$ cat src/rtl/simon_ct_serializer_if.sv
// Byte-stream and ciphertext-capture bundle for simon_ct_serializer.
// The slave modport is the serializer's view; master is the environment
// that produces ciphertext and consumes bytes.
interface simon_ct_serializer_if;
  logic        ct_done;
  logic [31:0] ct_word;
  logic        byte_ready;
  logic        byte_valid;
  logic [7:0]  byte_data;

  modport master (
    output ct_done,
    output ct_word,
    output byte_ready,
    input  byte_valid,
    input  byte_data
  );

  modport slave (
    input  ct_done,
    input  ct_word,
    input  byte_ready,
    output byte_valid,
    output byte_data
  );
endinterface

$ cat src/rtl/simon_ct_serializer.sv
// Captures one 32-bit ciphertext per rising edge of ct_done into a small
// FIFO and streams each word out MSB-first as four bytes over a
// valid/ready byte interface. Words arriving at a full FIFO are dropped
// and flagged in a sticky overflow bit.
module simon_ct_serializer #(
  parameter int DEPTH = 8
) (
  input  logic                       clk,
  input  logic                       rst_n,
  input  logic                       clear,
  simon_ct_serializer_if.slave       bus,
  output logic [$clog2(DEPTH+1)-1:0] fifo_count,
  output logic                       overflow
);

  localparam int PW = $clog2(DEPTH);
  localparam int CW = $clog2(DEPTH + 1);
  localparam logic [CW-1:0] FULL_COUNT = CW'(DEPTH);

  typedef enum logic {
    S_IDLE,
    S_SEND
  } state_t;

  // FIFO storage and pointers
  logic [31:0]   mem [DEPTH];
  logic [PW-1:0] wr_ptr;
  logic [PW-1:0] rd_ptr;
  logic          ct_done_d;

  // Serializer state
  state_t        state;
  logic [1:0]    idx;
  logic [31:0]   shreg;
  logic          byte_valid_q;
  logic [7:0]    byte_data_q;

  // Per-cycle decisions
  logic          push_edge;
  logic          handshake;
  logic          pop;
  logic          push;
  logic          drop;
  logic [31:0]   head;

  // Byte lane selection, MSB first.
  function automatic logic [7:0] byte_sel(input logic [31:0] w, input logic [1:0] i);
    logic [7:0] b;
    case (i)
      2'd0:    b = w[31:24];
      2'd1:    b = w[23:16];
      2'd2:    b = w[15:8];
      default: b = w[7:0];
    endcase
    return b;
  endfunction

  // Decide push/pop/drop for this edge; pops see the count before any push.
  always_comb begin
    // NOTE: every always_comb output gets a default first so no path leaves it unassigned and no latch is inferred.
    push_edge = 1'b0;
    handshake = 1'b0;
    pop       = 1'b0;
    push      = 1'b0;
    drop      = 1'b0;
    head      = mem[rd_ptr];

    push_edge = bus.ct_done && !ct_done_d;
    handshake = byte_valid_q && bus.byte_ready;

    if (!clear && fifo_count != '0) begin
      if (state == S_IDLE)
        pop = 1'b1;
      else if (handshake && idx == 2'd3)
        pop = 1'b1;
    end

    if (push_edge && !clear) begin
      if (fifo_count != FULL_COUNT || pop)
        push = 1'b1;
      else
        drop = 1'b1;
    end
  end

  // Pointers, occupancy, overflow flag and completion-edge detector.
  always_ff @(posedge clk or negedge rst_n) begin
    // NOTE: sequential state uses non-blocking assignments so every register samples pre-edge values.
    if (!rst_n) begin
      wr_ptr     <= '0;
      rd_ptr     <= '0;
      fifo_count <= '0;
      overflow   <= 1'b0;
      ct_done_d  <= 1'b0;
    end else begin
      // Tracks ct_done even during clear, so a level held across clear is not a new edge.
      ct_done_d <= bus.ct_done;
      if (clear) begin
        wr_ptr     <= '0;
        rd_ptr     <= '0;
        fifo_count <= '0;
        overflow   <= 1'b0;
      end else begin
        if (push)
          wr_ptr <= wr_ptr + 1'b1;
        if (pop)
          rd_ptr <= rd_ptr + 1'b1;
        case ({push, pop})
          2'b10:   fifo_count <= fifo_count + 1'b1;
          2'b01:   fifo_count <= fifo_count - 1'b1;
          default: fifo_count <= fifo_count;
        endcase
        if (drop)
          overflow <= 1'b1;
      end
    end
  end

  // FIFO storage write; a simultaneous pop at full reads the old entry.
  always_ff @(posedge clk) begin
    // NOTE: the storage array is deliberately not reset; pointers and count alone define which entries are live.
    if (push)
      mem[wr_ptr] <= bus.ct_word;
  end

  // Serializer FSM: loads a word from the FIFO and presents it byte by byte.
  always_ff @(posedge clk or negedge rst_n) begin
    if (!rst_n) begin
      state        <= S_IDLE;
      idx          <= 2'd0;
      shreg        <= '0;
      byte_valid_q <= 1'b0;
      byte_data_q  <= '0;
    end else if (clear) begin
      state        <= S_IDLE;
      idx          <= 2'd0;
      shreg        <= '0;
      byte_valid_q <= 1'b0;
      byte_data_q  <= '0;
    end else begin
      case (state)
        S_IDLE: begin
          if (pop) begin
            shreg        <= head;
            idx          <= 2'd0;
            byte_valid_q <= 1'b1;
            byte_data_q  <= head[31:24];
            state        <= S_SEND;
          end
        end
        S_SEND: begin
          if (handshake) begin
            if (idx != 2'd3) begin
              idx         <= idx + 2'd1;
              byte_data_q <= byte_sel(shreg, idx + 2'd1);
            end else if (pop) begin
              // Next word follows with no idle cycle.
              shreg       <= head;
              idx         <= 2'd0;
              byte_data_q <= head[31:24];
            end else begin
              idx          <= 2'd0;
              byte_valid_q <= 1'b0;
              byte_data_q  <= '0;
              state        <= S_IDLE;
            end
          end
        end
        default: begin
          state        <= S_IDLE;
          byte_valid_q <= 1'b0;
        end
      endcase
    end
  end

  assign bus.byte_valid = byte_valid_q;
  assign bus.byte_data  = byte_data_q;

endmodule

$ cat src/flat_wrapper.sv
// flat-port wrapper written by rule: the top's interface ports become plain ports
module simon_ct_serializer_flat 
#(
  parameter int DEPTH = 8
)
  (clk, rst_n, clear, fifo_count, overflow, bus_ct_done, bus_ct_word, bus_byte_ready, bus_byte_valid, bus_byte_data);
  simon_ct_serializer_if bus_i ();
  input  logic clk;
  input  logic rst_n;
  input  logic clear;
  output logic [$clog2(DEPTH+1)-1:0] fifo_count;
  output logic overflow;
  input wire logic [$bits(bus_i.ct_done)-1:0] bus_ct_done;
  input wire logic [$bits(bus_i.ct_word)-1:0] bus_ct_word;
  input wire logic [$bits(bus_i.byte_ready)-1:0] bus_byte_ready;
  output wire logic [$bits(bus_i.byte_valid)-1:0] bus_byte_valid;
  output wire logic [$bits(bus_i.byte_data)-1:0] bus_byte_data;
  assign bus_i.ct_done = bus_ct_done;
  assign bus_i.ct_word = bus_ct_word;
  assign bus_i.byte_ready = bus_byte_ready;
  assign bus_byte_valid = bus_i.byte_valid;
  assign bus_byte_data = bus_i.byte_data;
  simon_ct_serializer #(.DEPTH(DEPTH)) u_core (.clk(clk), .rst_n(rst_n), .clear(clear), .bus(bus_i), .fifo_count(fifo_count), .overflow(overflow));
endmodule
$ cat config.mk
export PLATFORM = asap7
export DESIGN_NAME = simon_ct_serializer_flat
export DESIGN_NICKNAME = d
export VERILOG_FILES = /design/src/rtl/simon_ct_serializer_if.sv /design/src/rtl/simon_ct_serializer.sv /design/src/flat_wrapper.sv
export SDC_FILE = /design/constraint.sdc
export NUM_CORES = 1
export LEC_CHECK = 0
export BUFFER_PORTS_ARGS = -buffer_cell BUFx2_ASAP7_75t_R
export CAP_MARGIN = 20
export CORE_ASPECT_RATIO = 1.75
export CORE_UTILIZATION = 53
export CORNER = TC
export CTS_BUF_LIST = BUFx8_ASAP7_75t_R
export DETAILED_ROUTE_END_ITERATION = 6
export GPL_TIMING_DRIVEN = 0
export PLACE_DENSITY = 0.77
export SLEW_MARGIN = 20
export SYNTH_ARGS = -nofsm -noshare
export SYNTH_HDL_FRONTEND = slang
export SYNTH_SLANG_ARGS = --single-unit
$ cat constraint.sdc
# times in ps, capacitances in fF
create_clock -name clk -period 540 [get_ports clk]
set_input_delay 108 -clock clk [delete_from_list [all_inputs] [get_ports clk]]
set_output_delay 108 -clock clk [all_outputs]
set_load 5 [all_outputs]
==> results of run 1 <==
## cell usage after synthesis (3+ instances only)
cell and number:
AND2x2 31, AND3x1 39, AND4x1 8, AO211x2 4
AO21x1 170, AO221x1 4, AOI211x1 4, AOI21x1 4
AOI22x1 9, BUFx12f 3, BUFx2 64, BUFx3 27
BUFx4f 13, BUFx6f 15, DFFASRHQNx1 48, DFFHQNx1 256
INVx1 154, NAND2x1 257, NOR2x1 156, OA211x2 129
OA21x2 137, OAI21x1 3, OR2x2 3, OR3x1 68
XNOR2x2 5
## layout by cell type (no fill, tap or decap), drive strengths merged
cell	count
AO211	4
AO21	172
OAI22	1
OR4	1
AO32	2
TIEHI	48
XNOR2	5
NAND2	257
FA	1
OR3	68
NOR2	156
OA31	1
OR2	3
OA211	129
BUF	216
OAI21	3
AND3	39
AOI22	9
NAND3	1
AO31	2
AOI21	4
OA21	137
AND4	8
AO221	4
DFFHQN	256
DFFASRHQN	48
AOI211	4
AND2	31
INV	166
## through the flow
step | area [µm²] | setup slack (ps)
global placement | 223 | 149
floorplan | 213 | 184
finish | 231 | 175
global route | 231 | 164
detailed placement | 223 | 146
CTS | 231 | 178
## state kept, by name, summed over array words and instances, names as in the netlist
signal	cells
u_core.bus.byte_data	8
u_core.rd_ptr	3
u_core.bus.byte_valid	1
u_core.idx	2
u_core.state	1
u_core.shreg	24
u_core.ct_done_d	1
u_core.mem	256
u_core.fifo_count	4
u_core.wr_ptr	3
u_core.overflow	1
## final cells by class
class	instances	area, µm²
sequential	304	92.8
buffer	122	11.5
clock inverter	12	0.583
inverter	154	6.74
timing repair buffer	50	3.65
clock buffer	44	7.70
tap	194	5.66
tie	48	2.10
fill	2151	162
multi-input combinational	1042	100
## how the worst max path moves through the flow
stage | from | to | slack, ps
5_1_grt | u_core.idx[0] | u_core.fifo_count[2] | 164
4_1_cts | u_core.idx[0] | u_core.fifo_count[2] | 178
3_3_place_gp | bus_byte_ready | u_core.fifo_count[2] | 149
3_5_place_dp | bus_byte_ready | u_core.fifo_count[2] | 146
6_report | u_core.idx[0] | u_core.fifo_count[2] | 175
2_1_floorplan | bus_byte_ready | u_core.fifo_count[2] | 184
## power groups by stage
stage | Combinational (µW) | Clock [µW] | Sequential, µW
finish | 527 | 510 | 824
floorplan | 434 | 0 | 837
global route | 547 | 532 | 828
detailed placement | 521 | 0 | 844
global placement | 516 | 0 | 843
CTS | 522 | 510 | 825
## layer usage
| layer | vias up | wire, µm | global-route usage (%) |
|---|---|---|---|
| M4 | 74 | 400 | 2.19 |
| M5 | 0 | 110 | 2.30 |
| M2 | 7970 | 1560 | 23.6 |
| M1 | 5586 | - | - |
| M3 | 784 | 2740 | 29.0 |
| M7 | - | 0 | 0 |
| M6 | 0 | 0 | 0 |
## worst max-delay path: stages, from the launching register on
cell and delay [ps]:
DFFASRHQNx1 60, BUFx6f 25, OR2x2 27, OA31x2 39, BUFx6f 31, NOR2x1 28, INVx1 19, FAx1 27
OA211x2 35, OAI21x1 17, AO31x2 24, AOI21x1 11
## kinds of logic (layout without fill, tap and decap cells)
group | Yosys count | in the layout | share of synthesized area, %
and+or+nand+nor | 564 | 564 | 23.5
buffers and inverters | 276 | 382 | 8.64
other | 1 | 48 | 0.0207
adders and majority gates | 1 | 1 | 0.0966
xor gates and xnor gates | 5 | 5 | 0.380
DFF | 304 | 304 | 44.0
AOI/OAI and AO/OA | 472 | 472 | 23.4
==> summary.txt, run 1 <==
Detailed routing
  • Via Count: 14400
  • Residual DRC: 0
  • Final wirelength: between 4 and 5 mm
  • Routed Antenna Nets: 0
  • Routed length per instance: 2.44 µm
  • DRT iter0 DRCs: 317
  • Drt pass-1 iters: 4
  • Avg Vias per Cell: 7.32

Placed design
  • RePlAce Congestion: 0.610
  • HPWL after detailed placement: 3.49 mm
  • Placed Cells: about 1900
  • IO Port Bufs: 50

Floorplan
  • Core area: 393 µm²
  • Starting density of the core: 53.7%
  • Die height: 28.4 µm
  • Die ar.: around 490 µm²
  • Row cnt: 97
  • Number of top-level pins: 51
  • Die Span X: 17.1 µm

Clock tree
  • Inserted Clock Buffers: 34
  • Resize count post-CTS: 0
  • CTS tree: built
  • Sink Count: 304
  • Clock transition at path regs: 16 ps
  • H-tree Lvls: 2
  • CTS Hold Bufs: 0
  • Clock Tree Buf Depth: 3
  • Postcts setup bufs: 0
  • Worst-Skew Late Latency: 82 ps
  • Root Buffer: BUFx8

Pwr
  • Sw frac: 30.9%
  • Cell internal pwr: about 1300 µW
  • Leakage: between 0.2 and 0.25 µW
  • Sequential share of power: 44.3%
  • Peak VDD IR: 3.97 mV
  • Comb pwr share: 28.3%
  • Power per cell area: 8060 nW/µm²
  • Clock power share: between 20% and 30%
  • Total Power: 1860 µW
  • Psw: between 500 and 600 µW

Layout
  • Nets: around 1800
  • P&R area growth vs syn: 9.30%
  • # diodes: 0
  • Ratio of cells with drive above 1 in the final layout: 30.0%
  • Non-Filler Instances: 1970
  • Post-route core utilization: 58.7%

Worst setup path
  • Crit path DAT: 428 ps
  • Reg-to-reg startpoint: u_core.idx[0]
  • Critical path class: reg -> reg
  • R2r setup slk: 175 ps
  • CP Data Required Time: about 600 ps
  • Worst Reg-to-Reg Cells: 11
  • CP max FO: 10
  • Reg2reg end: u_core.fifo_count[2]
  • Crit path capture type: register
  • CP startpoint kind: register

Logic synthesis
  • Mapped cell area: 211 µm²
  • Ys async rst share: about 16%
  • Avg Synthesized Cell Area: 0.130 µm²
  • Post-synth cell types: 34
  • Synth Flop Type: DFFHQNx1
  • Flops & latches, synth: ~300
  • Synth Instances: 1623
  • Yosys warning total: 1
  • Synth top area cells: DFFHQNx1, NAND2x1, DFFASRHQNx1
  • Dominant cell type by area after synthesis: DFFHQNx1
  • Post-synth top area share: 35.3%
  • Post-synthesis sequential area ratio: 44.0%

Global routing
  • Largest net degree at the start of global routing: 49
  • First-pass GRT wire length: a little over 7 mm
  • Vias in the first global route: approximately 13000
  • Total gr overflow: 0
  • Global Route Usage Sum: 12.0%

Flow run
  • MaxCap Viol Count: 0

Timing
  • Hold slack: around 32 ps
  • Count of final setup violators: 0
  • RSZ-0062 raised after global routing: false
  • Crit share post-route: ~68%
  • Fin. max-slew vios: 0
  • Setup Total Neg Slack: 0 ps
  • FMAX: 2740 MHz
  • Worst-Margin Slew: ~200 ps
  • Final clock skew: 6.08 ps
  • Final hold viol count: 0
  • Max-slew headroom: 37.3%
  • Final min period: between 300 and 400 ps

Outcome
  • Run status: finished, final reports clean

Min path
  • Hold worst-path end: u_core.ct_done_d
  • Hold crit path type: in -> reg
  • HP Start: bus_ct_done
  • Hold path depth: 1
Note: power is estimated with default switching activity, not from simulation.
==> run 2, diff against run 1 <==
--- a/config.mk
+++ b/config.mk
@@ -5,6 +5,7 @@
 export SDC_FILE = /design/constraint.sdc
 export NUM_CORES = 1
 export LEC_CHECK = 0
+export ABC_AREA = 1
 export BUFFER_PORTS_ARGS = -buffer_cell BUFx2_ASAP7_75t_R
 export CAP_MARGIN = 20
 export CORE_ASPECT_RATIO = 1.75
@@ -13,7 +14,7 @@
 export CTS_BUF_LIST = BUFx8_ASAP7_75t_R
 export DETAILED_ROUTE_END_ITERATION = 6
 export GPL_TIMING_DRIVEN = 0
-export PLACE_DENSITY = 0.77
+export PLACE_DENSITY = 0.79
 export SLEW_MARGIN = 20
 export SYNTH_ARGS = -nofsm -noshare
 export SYNTH_HDL_FRONTEND = slang
==> constraint.sdc (replaced) <==
# times in ps, capacitances in fF
create_clock -name clk -period 310 [get_ports clk]
set_input_delay 62 -clock clk [delete_from_list [all_inputs] [get_ports clk]]
set_output_delay 62 -clock clk [all_outputs]
set_load 5 [all_outputs]
==> run 2 against run 1 <==
The run now ends with negative setup slack unresolved. Worst setup slack got worse by 200 ps. Flip-flop and latch count is 8 higher. Non-clock buffer count rose by 121. Utilization is 3.8 points higher. Synthesized area rose by 13%. Sequential share of layout area down 5.7 points. Clock power is 75% higher.
==> summary.txt, run 2 <==
Outcome
  • Run status: finished with violations
  • Failing checks: negative setup slack

Worst setup path
  • Critical path's top delay family: simple AND/OR/NAND/NOR gates
  • Slowest stage delay, CP: 75 ps (+15 ps)
  • Most common cell on crit path: NOR2x2
  • CP Depth: 11 (unchanged)
  • Crit path DAT: 404 ps (-24 ps)
  • Reg2reg end: u_core.mem[0][14]
  • Critical path class: reg -> reg
  • Reg-to-reg startpoint: u_core.fifo_count[0]
  • CP Data Required Time: 380 ps (-222 ps)
  • Crit path capture type: register
  • Worst-path cell chain: INVx2 -> NOR2x1 -> AND2x4 -> INVx4 -> NOR2x2 -> NOR2x2 -> BUFx12f -> NAND2x2 -> BUFx6f -> NAND2x1 -> OA21x2
  • CP max FO: 9 (-1)
  • R2r setup slk: -24 ps (-198 ps)
  • CP startpoint kind: register
  • Critical-path top delay cell: DFFASRHQNx1
  • Worst Reg-to-Reg Cells: 11 (unchanged)
  • Worst path buffer plus inverter count: 4 (+1)

Logic synthesis
  • Synth Instances: 1937 (+19%)
  • Synth top area cells: DFFHQNx1, NOR2x1, AOI21x1
  • Ys async rst share: 17.9% (+2.2 points)
  • Flops & latches, synth: 312 (+2.6%)
  • Post-synth cell types: 31 (-8.8%)
  • Synth Flop Type: DFFHQNx1
  • Most common cell in the netlist: INVx1
  • Avg Synthesized Cell Area: 0.123 µm² (-5.2%)
  • Dominant cell type by area after synthesis: DFFHQNx1
  • Synth top cells by count: INVx1, NOR2x1, DFFHQNx1
  • Mapped cell area: 239 µm² (+13%)
  • Yosys warning total: 1 (unchanged)
  • Post-synth top area share: 31.3% (-4.1 points)
  • Post-synthesis sequential area ratio: 40.1% (-3.8 points)

Placed design
  • Placed Cells: 2249 (+18%)
  • HPWL after detailed placement: 5.07 mm (+45%)
  • IO Port Bufs: 49 (-2.0%)
  • Placed Area: 253 µm² (+14%)
  • RePlAce Congestion: 0.637 (+4.4%)

Floorplan
  • Die ar.: 543 µm² (+12%)
  • Number of top-level pins: 51 (unchanged)
  • Core area: 445 µm² (+13%)
  • Die height: 30.1 µm (+5.9%)
  • Row cnt: 103 (+6.2%)
  • Starting density of the core: 53.7% (about the same)
  • Die Span X: 18.0 µm (+5.6%)

Detailed routing
  • M4 wire len: 757 µm (+89%)
  • Drt pass-1 iters: 4 (unchanged)
  • Final wirelength: 7.01 mm (+46%)
  • Routed Antenna Nets: 0 (unchanged)
  • Wire length on M2: 1.85 mm (+19%)
  • Avg Vias per Cell: 7.89 (+7.8%)
  • DRT iter0 DRCs: 416 (+31%)
  • DR top layer: M7
  • WL M3: 3.90 mm (+43%)
  • Via Count: 18900 (+31%)
  • Routed length per instance: 2.92 µm (+20%)
  • Residual DRC: 0 (unchanged)

Timing
  • RSZ-0062 raised after global routing: true
  • Final min period: 334 ps (-31.5 ps)
  • Worst-Margin Slew: 106 ps (-94.1 ps)
  • Final clock skew: 6.02 ps (-0.0592 ps)
  • FMAX: 2990 MHz (+9.4%)
  • Fin. max-slew vios: 0 (unchanged)
  • Final hold viol count: 0 (unchanged)
  • Max-slew headroom: 66.7% (+29 points)
  • Crit share post-route: 108% (+40 points)
  • Final worst slack: -23.9 ps (-198 ps)
  • Count of final setup violators: 252 (+252)

Pwr
  • Power per cell area: 13600 nW/µm² (+68%)
  • Leakage: 0.273 µW (+25%)
  • Peak VDD IR: 9.97 mV (+150%)

Min path
  • HP Start: bus_ct_word[27]
  • Hold crit path type: in -> reg
  • Hold path depth: 2 (+1)
  • Hold worst-path end: u_core.mem[2][27]

Global routing
  • Global Route Usage Sum: 15.1% (+3.1 points)
  • First-pass GRT wire length: 9.86 mm (+36%)
  • Largest net degree at the start of global routing: 22 (-55%)
  • Total gr overflow: 0 (unchanged)
  • Vias in the first global route: 16800 (+24%)

Clock tree
  • Worst-Skew Late Latency: 85 ps (+2 ps)
  • Inserted Clock Buffers: 35 (+2.9%)
  • Clock Tree Buf Depth: 3 (unchanged)
  • H-tree Lvls: 2 (unchanged)
  • CTS tree: built
  • Root Buffer: BUFx8
  • Sink Count: 312 (+2.6%)
  • Clock transition at path regs: 18 ps (+3 ps)

Layout
  • Commonest non-fill, non-tap cell in the layout: INVx1
  • Design Area, Final: 278 µm² (+20%)
  • FILL cells: 2228 (+3.6%)
  • Nets: 2204 (+23%)
  • # diodes: 0 (unchanged)
  • P&R area growth vs syn: 16.3%
  • Largest register FFs: 256 (unchanged)
  • Non-Filler Instances: 2397 (+22%)
  • Ratio of cells with drive above 1 in the final layout: 24.1% (-5.9 points)
  • Most flops, register: u_core.mem
  • Most frequent cells in the layout: INVx1, NOR2x1, DFFHQNx1

Flow run
  • MaxCap Viol Count: 0 (unchanged)
run 2: layout make-up:
cell class	instances	area, µm²	area share [%]
inverter	297	13.4	4.81
timing repair buffer	135	14.7	5.28
clock inverter	21	1.02	0.367
tie	56	2.45	0.882
multi-input combinational	1171	119	42.8
clock buffer	41	7.17	2.58
buffer	158	18.5	6.65
tap	206	6.01	2.16
sequential	312	95.9	34.5
run 2: cell families after synthesis:
family / Yosys count / share of synthesized area (%)
flops: 312 / 40.1
fa+ha+maj: 1 / 0.0855
simple gates: 599 / 23.2
compound gates: 564 / 25.6
other cells: 1 / 0.0183
xor+xnor: 4 / 0.269
buf+inv: 456 / 10.7
run 2: layer usage:
| metal | track usage (%) | vias to the layer above |
|---|---|---|
| M1 | - | 6837 |
| M2 | 27.6 | 10200 |
| M3 | 35.9 | 1564 |
| M4 | 2.10 | 245 |
| M5 | 6.72 | 10 |
| M6 | 0.0348 | 6 |
| M7 | 0.0513 | - |
run 2: power by group:
| part | total [µW] | internal, µW | leakage, µW | switching (µW) |
|---|---|---|---|---|
| registers | 1540 | 1430 | 0.0653 | 105 |
| clock network | 894 | 461 | 0.0105 | 433 |
| logic | 1340 | 579 | 0.197 | 759 |
| total | 3770 | 2470 | 0.273 | 1300 |
run 2: how the worst max path moves through the flow:
stage	endpoint	slack (ps)	from
finish	u_core.mem[0][14]	-24	u_core.fifo_count[0]
global route	u_core.mem[3][19]	-28	u_core.fifo_count[0]
CTS	u_core.mem[6][19]	-13	u_core.fifo_count[0]
detailed placement	u_core.bus.byte_data[3]	-68	u_core.rd_ptr[1]
global placement	u_core.bus.byte_data[3]	-66	u_core.rd_ptr[1]
floorplan	u_core.mem[3][7]	-22	u_core.fifo_count[0]
run 2: repair_timing:
item                                    CTS  global route
setup buffers                            32            23
gates cloned                             20             8
hold buffers                              3             1
hold endpoints to repair                 17             1
gates resized for setup                 165            44
pin swaps                                13            35
endpoints found under the setup margin  302           288
run 2: stage by stage:
| step | power (µW) | setup WS [ps] | hold WS (ps) | setup TNS [ps] | util (%) |
|---|---|---|---|---|---|
| after floorplan | 2550 | -21.9 | 40.8 | -3791 | - |
| after global placement | 2760 | -66.2 | 58.2 | -14067 | 56.8 |
| after detailed placement | 2770 | -68.0 | 58.0 | -15243 | 56.9 |
| after CTS | 3710 | -13.5 | 1.07 | -1418 | 61.4 |
| after global routing | 3840 | -27.6 | 0.368 | -5066 | 62.5 |
| final | 3770 | -23.9 | 2.10 | -3786 | 62.5 |
